===== src/rtl/usb_pkt_pkg.sv =====
// usb_pkt_pkg: shared constants, FSM encoding and header builder for the USB stream arbiter.
package usb_pkt_pkg;
    localparam logic [7:0] SYNC_DEF     = 8'hA5;
    localparam logic [1:0] SRC_NONE     = 2'b00;
    localparam logic [1:0] SRC_CAM      = 2'b01;
    localparam logic [1:0] SRC_TEL      = 2'b10;
    localparam int         HDR_SYNC_LSB = 24;
    localparam int         HDR_SRC_LSB  = 22;
    localparam int         HDR_SOF_BIT  = 21;
    localparam int         HDR_SEQ_MSB  = 20;
    localparam int         HDR_SEQ_LSB  = 15;
    localparam int         HDR_LEN_MSB  = 14;
    localparam int         TEL_WORDS    = 3;

    typedef enum logic [1:0] {
        ST_IDLE = 2'd0,
        ST_HDR  = 2'd1,
        ST_PAY  = 2'd2
    } state_e;

    function automatic logic [31:0] make_hdr(input logic [7:0] sync, input logic [1:0] src,
                                             input logic sof, input logic [5:0] seq,
                                             input logic [14:0] len);
        logic [31:0] h;
        h = '0;
        h[31:HDR_SYNC_LSB]              = sync;
        h[HDR_SYNC_LSB-1:HDR_SRC_LSB]   = src;
        h[HDR_SOF_BIT]                  = sof;
        h[HDR_SEQ_MSB:HDR_SEQ_LSB]      = seq;
        h[HDR_LEN_MSB:0]                = len;
        return h;
    endfunction
endpackage


===== src/rtl/usb_out_stage.sv =====
// usb_out_stage: single-entry output register feeding the FIFO write port.
//   load_i/data_i   word offered by the arbiter (taken only when load_ok_o)
//   fifo_full_i     FIFO back-pressure
//   load_ok_o       stage empty or draining this cycle
//   fifo_wr_en_o    write strobe, fifo_data_o registered data
module usb_out_stage (
    input  logic        clk_i,
    input  logic        rst_ni,
    input  logic        load_i,
    input  logic [31:0] data_i,
    input  logic        fifo_full_i,
    output logic        load_ok_o,
    output logic        fifo_wr_en_o,
    output logic [31:0] fifo_data_o
);
    logic        out_vld_q;
    logic [31:0] out_data_q;

    assign load_ok_o    = ~out_vld_q | ~fifo_full_i;
    assign fifo_wr_en_o = out_vld_q & ~fifo_full_i;
    assign fifo_data_o  = out_data_q;

    always_ff @(posedge clk_i or negedge rst_ni) begin
        if (!rst_ni) begin
            out_vld_q  <= 1'b0;
            out_data_q <= '0;
        end else if (load_i && load_ok_o) begin
            out_vld_q  <= 1'b1;
            out_data_q <= data_i;
        end else if (fifo_wr_en_o) begin
            out_vld_q  <= 1'b0;
        end
    end
endmodule


===== src/rtl/usb_stream_arbiter.sv =====
// usb_stream_arbiter: round-robin packetiser sharing the USB FIFO between camera and telemetry.
//   enable_i                 grant new packets when high, drain only when low
//   cam_data/valid/sof_i     camera stream, cam_ready_o accept handshake
//   acl_*/mag_*_i            sensor values, snapshotted at telemetry grant
//   fifo_full_i, fifo_wr_en_o, fifo_data_o   FIFO write side
//   grant_src_o              source of the packet in flight, tel_drop_cnt_o lost telemetry requests
module usb_stream_arbiter
    import usb_pkt_pkg::*;
#(
    parameter int         BURST_WORDS = 256,
    parameter int         TEL_PERIOD  = 1000000,
    parameter logic [7:0] SYNC        = SYNC_DEF
) (
    input  logic        clk_i,
    input  logic        rst_ni,
    input  logic        enable_i,
    input  logic [31:0] cam_data_i,
    input  logic        cam_valid_i,
    input  logic        cam_sof_i,
    output logic        cam_ready_o,
    input  logic [15:0] acl_x_i,
    input  logic [15:0] acl_y_i,
    input  logic [15:0] acl_z_i,
    input  logic [15:0] mag_x_i,
    input  logic [15:0] mag_y_i,
    input  logic [15:0] mag_z_i,
    input  logic        fifo_full_i,
    output logic        fifo_wr_en_o,
    output logic [31:0] fifo_data_o,
    output logic [1:0]  grant_src_o,
    output logic [7:0]  tel_drop_cnt_o
);
    localparam int TW = $clog2(TEL_PERIOD);

    state_e      state_q;
    logic [1:0]  grant_q;
    logic        last_tel_q;
    logic        tel_pend_q;
    logic [TW-1:0] timer_q;
    logic [7:0]  drop_q;
    logic [5:0]  seq_cam_q, seq_tel_q;
    logic [14:0] cnt_q;
    logic [31:0] hdr_q, tel0_q, tel1_q, tel2_q;

    logic        load_ok, load, is_cam, cam_req, tel_req, pick_tel, grant_now, tel_grant;
    logic        pay_load, last, wrap;
    logic [31:0] load_data;

    assign cam_req   = enable_i & cam_valid_i;
    assign tel_req   = enable_i & tel_pend_q;
    // Telemetry wins a tie unless it was the last source granted; reset makes it win first.
    assign pick_tel  = tel_req & (~cam_req | ~last_tel_q);
    assign grant_now = (state_q == ST_IDLE) & (tel_req | cam_req);
    assign tel_grant = grant_now & pick_tel;
    assign is_cam    = grant_q == SRC_CAM;
    assign cam_ready_o = (state_q == ST_PAY) & is_cam & load_ok;
    assign pay_load  = (state_q == ST_PAY) & load_ok & (~is_cam | cam_valid_i);
    assign load      = ((state_q == ST_HDR) & load_ok) | pay_load;
    assign last      = pay_load & (cnt_q == (is_cam ? 15'(BURST_WORDS - 1) : 15'(TEL_WORDS - 1)));
    assign load_data = (state_q == ST_HDR) ? hdr_q :
                       is_cam               ? cam_data_i :
                       cnt_q[1]             ? tel2_q :
                       cnt_q[0]             ? tel1_q : tel0_q;
    assign wrap      = enable_i & (timer_q == TW'(TEL_PERIOD - 1));
    assign grant_src_o    = grant_q;
    assign tel_drop_cnt_o = drop_q;

    usb_out_stage u_out (
        .clk_i        (clk_i),
        .rst_ni       (rst_ni),
        .load_i       (load),
        .data_i       (load_data),
        .fifo_full_i  (fifo_full_i),
        .load_ok_o    (load_ok),
        .fifo_wr_en_o (fifo_wr_en_o),
        .fifo_data_o  (fifo_data_o)
    );

    // A request arriving in the same cycle as the grant that consumes the old one is kept, not dropped.
    always_ff @(posedge clk_i or negedge rst_ni) begin
        if (!rst_ni) begin
            timer_q    <= '0;
            tel_pend_q <= 1'b0;
            drop_q     <= '0;
        end else begin
            timer_q    <= (!enable_i || wrap) ? '0 : timer_q + TW'(1);
            tel_pend_q <= wrap | (tel_pend_q & ~tel_grant);
            if (wrap && tel_pend_q && !tel_grant && drop_q != 8'hFF)
                drop_q <= drop_q + 8'd1;
        end
    end

    always_ff @(posedge clk_i or negedge rst_ni) begin
        if (!rst_ni) begin
            state_q    <= ST_IDLE;
            grant_q    <= SRC_NONE;
            last_tel_q <= 1'b0;
            seq_cam_q  <= '0;
            seq_tel_q  <= '0;
            cnt_q      <= '0;
            hdr_q      <= '0;
            tel0_q     <= '0;
            tel1_q     <= '0;
            tel2_q     <= '0;
        end else begin
            case (state_q)
                ST_IDLE: if (grant_now) begin
                    grant_q    <= pick_tel ? SRC_TEL : SRC_CAM;
                    last_tel_q <= pick_tel;
                    hdr_q      <= pick_tel ? make_hdr(SYNC, SRC_TEL, 1'b0, seq_tel_q, 15'(TEL_WORDS))
                                           : make_hdr(SYNC, SRC_CAM, cam_sof_i, seq_cam_q, 15'(BURST_WORDS));
                    if (pick_tel) begin
                        tel0_q <= {acl_x_i, acl_y_i};
                        tel1_q <= {acl_z_i, mag_x_i};
                        tel2_q <= {mag_y_i, mag_z_i};
                    end
                    state_q <= ST_HDR;
                end
                ST_HDR: if (load_ok) begin
                    cnt_q   <= '0;
                    state_q <= ST_PAY;
                end
                ST_PAY: if (pay_load) begin
                    cnt_q <= cnt_q + 15'd1;
                    if (last) begin
                        if (is_cam) seq_cam_q <= seq_cam_q + 6'd1;
                        else        seq_tel_q <= seq_tel_q + 6'd1;
                        grant_q <= SRC_NONE;
                        state_q <= ST_IDLE;
                    end
                end
                default: state_q <= ST_IDLE;
            endcase
        end
    end
endmodule

===== config.mk =====
export PLATFORM = asap7
export DESIGN_NAME = usb_stream_arbiter
export DESIGN_NICKNAME = d
export VERILOG_FILES = /design/src/rtl/usb_pkt_pkg.sv /design/src/rtl/usb_out_stage.sv /design/src/rtl/usb_stream_arbiter.sv
export SDC_FILE = /design/constraint.sdc
export NUM_CORES = 1
export LEC_CHECK = 0
export BUFFER_PORTS_ARGS = -buffer_cell BUFx4_ASAP7_75t_R
export CORE_MARGIN = 1
export CORE_UTILIZATION = 35
export CORNER = TC
export DETAILED_ROUTE_END_ITERATION = 8
export SYNTH_ARGS = -nofsm -noshare
export SYNTH_HDL_FRONTEND = slang
export SYNTH_SLANG_ARGS = --single-unit

===== constraint.sdc =====
# times in ps, capacitances in fF
create_clock -name clk_i -period 350 [get_ports clk_i]
set_input_delay 105 -clock clk_i [delete_from_list [all_inputs] [get_ports clk_i]]
set_output_delay 105 -clock clk_i [all_outputs]
set_load 0.5 [all_outputs]

==> reports/results.tsv, run 1 <==
stage	metric	value	unit
sta	rsz0062_at_grt	true	
sta	hold_violations	0	
sta	max_freq	2.91	GHz
power_and_ir_drop	p_sw	0.909	mW
power_and_ir_drop	power_density	13900	mW/mm²
synthesis	synth_compound_area_frac	0.172	
grt	first_global_vias	9505	
synthesis	async_flop_share	1.00	
synthesis	synthAdderAreaFrac	0	
hold_path	hp-class	input pin to asynchronous set/reset pin	
sta	slew_violations	0	
route	dr.pass1.iters	4	
worst_setup_path	crit_path_end_kind	primary output	
cts	cts.path.max_buffers	2	
layout	diodes	0	
sta	layout_min_cycle_time	344	ps
route	vias_per_cell	6.92	
cts	cts_tree	built	
worst_setup_path	cp.arrival	239	ps
layout	drive_gt1_frac	0.277	
sta	setup_violations	0	
grt	overflow	0	
route	routed-via-count	10636	
route	remaining_drc_errors	0	
worst_setup_path	ff2ff_path_depth	6	
worst_setup_path	startpoint	u_out.out_vld_q	
worst_setup_path	rr_endpoint	timer_q[19]	
synthesis	synth.distinct_cells	32	
route	wl_m3	1.65	mm
cts	htree_num_levels	4	
placement	gp_congestion	0.556	
sta	finalSetupTns	0	ps
die	die_h	22.4	µm
synthesis	synth_comb_area_leader	simple AND/OR/NAND/NOR gates	
die	core_area	411	µm²
run	max-cap-violations	0	
sta	worst_pin_slew	138	ps
grt	grt_max_degree	70	
grt	grt.total_usage	0.0859	
synthesis	synth_xor_area_frac	0.0244	
synthesis	synth_area	145	µm²
worst_setup_path	start_kind	flip-flop	
sta	slew_headroom	0.570	
layout	num-nets-final	1507	
sta	fin_ws	6.08	ps
route	route.m4.wl	275	µm
cts	postCtsHoldBufs	0	
placement	io_buffers	177	
cts	cts_root_buf	BUFx4	
power_and_ir_drop	p_seq_frac	0.352	
synthesis	synth-seq-area-share	0.519	
route	drt_iter0_markers	268	
synthesis	synth_cells	991	
run_status	status	finished, final reports clean	
layout	fin_util	0.445	
placement	dpl.hpwl	2.58	mm
synthesis	ys.warnings.count	1	
sta	skew	7.16	ps
route	routed_wl	3.56	mm
worst_setup_path	crit_fanout	3	
placement	dp_slack	-1.26	ps
power_and_ir_drop	switching_share	0.357	
synthesis	ys_ff_latch	199	
cts	cts_made_buffers	17	
power_and_ir_drop	p_leak	130	nW
grt	grt_pass1_wl	5.37	mm
cts	clock_latency	90	ps
route	route.detailed.wl_per_inst	2.32	µm
die	die_area	501	µm²
worst_setup_path	r2r_setup_slack	17	ps
power_and_ir_drop	pwr-share-clk	0.217	
synthesis	avgSynthCellArea	0.147	µm²
synthesis	ys.flop_type	DFFASRHQNx1	
power_and_ir_drop	ir_worst_vdd	6510	µV
cts	clk_pin_slew_worst_paths	19	ps
worst_setup_path	r2r_start	timer_q[0]	
layout	syn_to_final_growth	26.0	%
synthesis	synth-simple-area-share	0.217	
route	maxUsedRoutingLayer	M7	
die	fp.dieW	22.4	µm
sta	fin_crit_sh	0.983	
die	ioPinCount	178	
worst_setup_path	cp.required	245	ps
route	wl_m2	1.50	mm
die	start_util	0.354	
power_and_ir_drop	p_total	2.55	mW
power_and_ir_drop	p_comb_frac	0.431	
die	rows	75	
worst_setup_path	path_class	flip-flop to primary output	
cts	clkSinkCount	199	
power_and_ir_drop	p_int	1.64	mW
route	drtAntennaViolNets	0	
-- worst max-delay path, stage by stage (launching register included) --
cell and delay, ps:
DFFASRHQNx1 67, INVx2 17, AOI211x1 21, AND2x2 28, BUFx6f 17
-- cells in the mapped netlist (6+ instances only) --
| library cell | n | share of area |
|---|---|---|
| OR3x1 | 60 | 0.036 |
| AOI22x1 | 11 | 0.011 |
| INVx1 | 118 | 0.036 |
| AND4x1 | 6 | 0.0042 |
| NAND2x1 | 73 | 0.044 |
| OAI21x1 | 8 | 0.0064 |
| AO32x1 | 16 | 0.013 |
| DFFASRHQNx1 | 199 | 0.52 |
| BUFx2 | 63 | 0.032 |
| AND3x1 | 65 | 0.039 |
| OA21x2 | 31 | 0.022 |
| AO21x1 | 105 | 0.063 |
| OR2x2 | 11 | 0.0066 |
| XOR2x2 | 16 | 0.018 |
| AND2x2 | 15 | 0.0090 |
| AO221x1 | 16 | 0.016 |
| OA211x2 | 41 | 0.033 |
| OR4x1 | 19 | 0.013 |
| NOR2x1 | 92 | 0.055 |
-- state kept, by name, indices dropped and copies added (netlist names), 6 cells and up --
name	cells
cnt_q	15
hdr_q	10
seq_cam_q	6
seq_tel_q	6
tel0_q	32
tel1_q	32
tel2_q	32
tel_drop_cnt_o	8
timer_q	20
u_out.fifo_data_o	32
-- power groups by stage --
stage | Sequential, mW | Clock, mW | Combinational, mW
after floorplan | 0.893 | 0 | 0.801
after detailed placement | 0.912 | 0 | 1.08
after CTS | 0.897 | 0.562 | 1.09
after global routing | 0.906 | 0.579 | 1.16
final | 0.897 | 0.553 | 1.10
after global placement | 0.911 | 0 | 1.07
-- layout make-up --
cell class | count | area (µm²)
clock buffer | 22 | 4.36
fill | 2117 | 228
multi-input combinational | 609 | 60.1
tie | 199 | 8.70
timing repair buffer | 228 | 23.4
sequential | 199 | 75.4
tap | 150 | 4.37
inverter | 119 | 5.25
clock inverter | 10 | 1.57
-- repair_timing --
| action | CTS | global route |
|---|---|---|
| endpoints found under the setup margin | 1 | 2 |
| resized for setup | 4 | 0 |
| pin swaps | 2 | 2 |
| setup buffers | 2 | 9 |
| gates cloned | 0 | 0 |
-- metrics by stage --
step	hold slack [ps]	area (µm²)	std cells
4_1_cts	19.1	182	1527
3_3_place_gp	56.7	176	1493
5_1_grt	15.6	183	1536
3_5_place_dp	55.6	176	1493
6_report	19.7	183	1536
2_1_floorplan	53.6	154	1189
-- per-layer routing --
layer	global-route usage	up-vias
M2	0.217	6015
M4	0.0210	117
M3	0.159	585
M1	-	3915
M5	0.0274	2
M6	0	2
M7	0	-
-- kinds of logic (layout without fill, tap and decap cells) --
family / count (synthesis) / after routing
other: 1 / 199
buffers and inverters: 182 / 379
AO/OA/AOI/OAI: 236 / 236
AND/OR/NAND/NOR: 351 / 351
flip-flops: 199 / 199
XOR/XNOR: 22 / 22
-- worst max path at each step --
stage / endpoint / slack, ps / depth (start not counted)
floorplan: timer_q[19] / 12 / 6
global placement: hdr_q[21] / 3 / 6
detailed placement: hdr_q[21] / -1 / 6
CTS: cam_ready_o / -2 / 4
global route: cam_ready_o / -5 / 4
finish: cam_ready_o / 6 / 4
-- cells in the final DEF (no fill, tap or decap), types with 16 or more instances in the layout --
master       netlist  final
BUFx4              0    176
DFFASRHQNx1      199    199
AO21x1           105    105
OA211x2           41     41
BUFx3              0     40
NOR2x1            92     92
NAND2x1           73     73
AO32x1            16     16
XOR2x2            16     16
AND3x1            65     65
AO221x1           16     16
OA21x2            31     31
OR4x1             19     19
TIEHIx1            1    199
BUFx10             0     23
INVx1            118    116
OR3x1             60     60
No activity file was read; power rests on OpenSTA's default activity.
==> run 2, diff against run 1 <==
CAP_MARGIN = 5   (was default)
CORE_MARGIN = default   (was 1)
RECOVER_POWER = 50   (was default)
==> reports/results.tsv, run 2 (synthesis results as in run 1) <==
stage	metric	value	unit
run_status	status	finished, final reports clean	
grt	overflow	0	
sta	slew_headroom	0.224	
grt	grt_pass1_wl	5.37	mm
route	routed_wl	3.56	mm
route	drtAntennaViolNets	0	
route	remaining_drc_errors	0	
power_and_ir_drop	power_density	13900	mW/mm²
cts	cts.path.max_buffers	2	
worst_setup_path	crit_path_end_kind	primary output	
sta	max_freq	2.91	GHz
route	wl_m2	1.49	mm
grt	grt.total_usage	0.0859	
run	max-cap-violations	0	
power_and_ir_drop	ir_worst_vdd	6500	µV
sta	rsz0062_at_grt	true	
layout	drive_gt1_frac	0.277	
route	route.m4.wl	271	µm
die	ioPinCount	178	
worst_setup_path	cp_cell_sequence	INVx2 > AOI211x1 > AND2x2 > BUFx6f	
worst_setup_path	startpoint	u_out.out_vld_q	
placement	dpl.hpwl	2.58	mm
placement	io_buffers	177	
sta	finalSetupTns	0	ps
route	wl_m3	1.66	mm
cts	cts_root_buf	BUFx4	
route	dr.pass1.iters	4	
cts	postCtsHoldBufs	0	
sta	worst_pin_slew	248	ps
worst_setup_path	start_kind	flip-flop	
sta	setup_violations	0	
die	core_area	411	µm²
worst_setup_path	max_stage_delay	67	ps
die	die_h	22.4	µm
route	vias_per_cell	6.94	
sta	hold_violations	0	
grt	grt_max_degree	70	
layout	final_cell_mix	DFFASRHQNx1, TIEHIx1, BUFx4	
power_and_ir_drop	p_total	2.54	mW
sta	slew_violations	0	
die	die_area	501	µm²
die	rows	75	
sta	fin_crit_sh	0.981	
layout	syn_to_final_growth	25.7	%
route	route.detailed.wl_per_inst	2.32	µm
route	routed-via-count	10662	
worst_setup_path	path_class	flip-flop to primary output	
cts	clock_latency	90	ps
cts	cts_made_buffers	17	
worst_setup_path	r2r_start	timer_q[0]	
layout	fin_util	0.444	
die	fp.dieW	22.4	µm
worst_setup_path	cp.arrival	238	ps
cts	clkSinkCount	199	
placement	placed_area	176	µm²
grt	first_global_vias	9505	
layout	design_area	183	µm²
cts	htree_num_levels	4	
worst_setup_path	cp.required	245	ps
cts	cts_tree	built	
route	drt_iter0_markers	308	
hold_path	hp-class	input pin to flip-flop	
hold_path	hold_depth	2	
worst_setup_path	crit_fanout	3	
worst_setup_path	ff2ff_path_depth	6	
power_and_ir_drop	p_leak	128	nW
hold_path	hp-start	cam_sof_i	
cts	clk_pin_slew_worst_paths	21	ps
placement	gp_congestion	0.556	
sta	skew	7.06	ps
layout	num-nets-final	1507	
die	start_util	0.354	
sta	layout_min_cycle_time	343	ps
layout	diodes	0	
worst_setup_path	slowest_stage	DFFASRHQNx1	
[run 2: path summary, 6_finish.rpt]
kind | slack, ps | endpoint
max | 7 | cam_ready_o
min | 41 | hdr_q[21]
max reg2reg | 17 | timer_q[19]
min reg2reg | 57 | hdr_q[29]
max in group asynchronous | 122 | tel0_q[14]
min in group asynchronous | 43 | timer_q[6]
[run 2: metal layers]
metal	part of all wire	GRT usage
M3	0.47	0.159
M5	0.038	0.0274
M4	0.076	0.0210
M6	0	0
M2	0.42	0.217
M7	0	0
[run 2: area by class of cell]
cell class                      count  area, µm²
Timing Repair Buffer              228       22.9
Inverter                          119       5.25
Clock inverter                     10       1.57
Sequential cell                   199       75.4
Tap cell                          150       4.37
Fill cell                        2127        228
Tie cell                          199       8.70
Clock buffer                       22       4.36
Multi-Input combinational cell    609       60.1
[run 2: worst max-delay path: cells and delay by family, from the launching register on]
kind	cells	cell delay, ps
buf+inv	2	34
compound gates	1	21
simple gates	1	28
flops	1	67
[run 2: repair_timing]
item | in CTS | in global routing
endpoints found under the hold margin | 0 | 0
setup buffers | 2 | 9
gates resized for setup | 4 | 0
pin swaps | 2 | 2
setup endpoints to repair | 1 | 2
[run 2: power breakdown]
part	internal [mW]	switching (mW)	total, mW
registers	0.788	0.109	0.897
logic	0.569	0.524	1.09
clock network	0.278	0.275	0.553
[run 2: metrics by stage]
stage / worst slack [ps] / std cells / hold WS (ps)
floorplan: 12.3 / 1189 / 53.6
global placement: 2.55 / 1493 / 56.7
detailed placement: -1.26 / 1493 / 55.6
CTS: -1.71 / 1527 / 19.1
global route: -4.79 / 1536 / 32.4
finish: 6.63 / 1536 / 40.9
==> run 3, diff against run 2 <==
BUFFER_PORTS_ARGS = -buffer_cell BUFx2_ASAP7_75t_R   (was -buffer_cell BUFx4_ASAP7_75t_R)
clock period = 435 ps   (was 350 ps; I/O delays follow)
==> reports/results.tsv, run 3 (synthesis results as in run 1) <==
stage	metric	value	unit
die	die_area	501	µm²
placement	dpl.hpwl	2.58	mm
grt	grt_max_degree	79	
power_and_ir_drop	power_density	11100	mW/mm²
sta	layout_min_cycle_time	406	ps
worst_setup_path	r2r_setup_slack	77	ps
route	routed_wl	3.57	mm
layout	num-nets-final	1482	
run_status	status	finished, violations left	
sta	rsz0062_at_grt	false	
worst_setup_path	startpoint	state_q[0]	
route	drt_iter0_markers	260	
worst_setup_path	cp.arrival	275	ps
cts	ctsResizeCount	0	
placement	place_inst	1479	
sta	fin_crit_sh	0.933	
layout	drive_gt1_frac	0.262	
layout	syn_to_final_growth	20.7	%
worst_setup_path	worst-path-buf-inv	2	
power_and_ir_drop	p_total	1.95	mW
cts	cts_root_buf	BUFx4	
grt	first_global_vias	9595	
route	vias_per_cell	7.04	
sta	slew_violations	79	
grt	grt.total_usage	0.0859	
sta	setup_violations	0	
sta	worst_pin_slew	374	ps
worst_setup_path	slowest_stage	DFFASRHQNx1	
die	start_util	0.354	
worst_setup_path	start_kind	flip-flop	
grt	use_m4	0.0212	
cts	cts.path.max_buffers	2	
cts	clock_latency	89	ps
placement	io_buffers	177	
worst_setup_path	path_class	flip-flop to primary output	
power_and_ir_drop	p_leak	114	nW
cts	clk_pin_slew_worst_paths	20	ps
layout	fin_util	0.427	
sta	finalSetupTns	0	ps
route	drtAntennaViolNets	0	
cts	cts_tree	built	
run	max-cap-violations	0	
route	remaining_drc_errors	0	
sta	hold_violations	0	
cts	cts_made_buffers	17	
die	die_h	22.4	µm
route	dr.pass1.iters	4	
worst_setup_path	cp-endpoint	cam_ready_o	
layout	final_cell_mix	DFFASRHQNx1, TIEHIx1, BUFx2	
sta	skew	6.80	ps
placement	gp_congestion	0.565	
worst_setup_path	cp_cell_sequence	INVx1 > AOI211x1 > AND2x2 > BUFx2	
layout	design_area	175	µm²
hold_path	hp-class	flip-flop to flip-flop	
route	route.detailed.wl_per_inst	2.36	µm
worst_setup_path	path_delay_family	flip-flops	
sta	max_freq	2.46	GHz
run_status	violations	slew limit	
die	core_area	411	µm²
die	fp.dieW	22.4	µm
grt	use_m3	0.160	
cts	htree_num_levels	4	
layout	fin_cells	1511	
layout	diodes	0	
worst_setup_path	r2r_start	timer_q[0]	
die	rows	75	
worst_setup_path	ff2ff_path_depth	6	
grt	grt_util_m2	0.216	
worst_setup_path	cp.required	305	ps
worst_setup_path	path_depth	4	
worst_setup_path	crit_fanout	4	
sta	slew_headroom	-0.168	
power_and_ir_drop	ir_worst_vdd	3890	µV
cts	clkSinkCount	199	
die	ioPinCount	178	
sta	fin_ws	29.1	ps
grt	overflow	0	
route	routed-via-count	10640	
cts	cts_setup_buffers	0	
grt	grt-busiest-layer	M2	
placement	placed_area	170	µm²
placement	dp_slack	50.7	ps
worst_setup_path	crit_path_end_kind	primary output	
sta	worst_hold_slack	56.6	ps
cts	postCtsHoldBufs	0	
grt	grt_pass1_wl	5.39	mm
worst_setup_path	rr_endpoint	timer_q[19]	
worst_setup_path	max_stage_delay	76	ps
## run 3: worst min-delay path by stage
stage                                startpoint                     to  slack, ps  cells after the start
after global placement                hdr_q[29]              hdr_q[29]         56                      1
after global routing                  cam_sof_i              hdr_q[21]         52                      2
after floorplan                       hdr_q[29]              hdr_q[29]         54                      1
after CTS                           mag_z_i[13]             tel2_q[13]         54                      2
final                     u_out.fifo_data_o[24]  u_out.fifo_data_o[24]         57                      1
after detailed placement  u_out.fifo_data_o[24]  u_out.fifo_data_o[24]         58                      1
## run 3: area by class of cell
cell class / instances / area [µm²]
tie cells: 199 / 8.70
flip-flops and latches: 199 / 75.4
well taps: 150 / 4.37
repair buffers: 203 / 15.5
inverters: 119 / 5.22
clock inverters: 13 / 2.38
multi-input cells: 609 / 60.1
fillers: 2121 / 236
clock buffers: 19 / 3.78
## run 3: report_power, final
part	switching [mW]	leakage [nW]	internal, mW	total (mW)
Sequential	0.0919	34.5	0.635	0.727
Clock	0.219	7.27	0.198	0.417
Combinational	0.412	72.1	0.393	0.806
## run 3: worst reg2reg max path, delay by kind of cell, from the launching register on
| family | cells | stage delay (ps) |
|---|---|---|
| DFF | 1 | 82 |
| xor gates and xnor gates | 1 | 17 |
| and+or+nand+nor | 5 | 246 |
## run 3: routing by layer
layer  wire, µm  vias up
M1            -     3865
M2         1500     6032
M3         1650      625
M4          288      118
M5          134        0
M6            0        0
M7            0        -
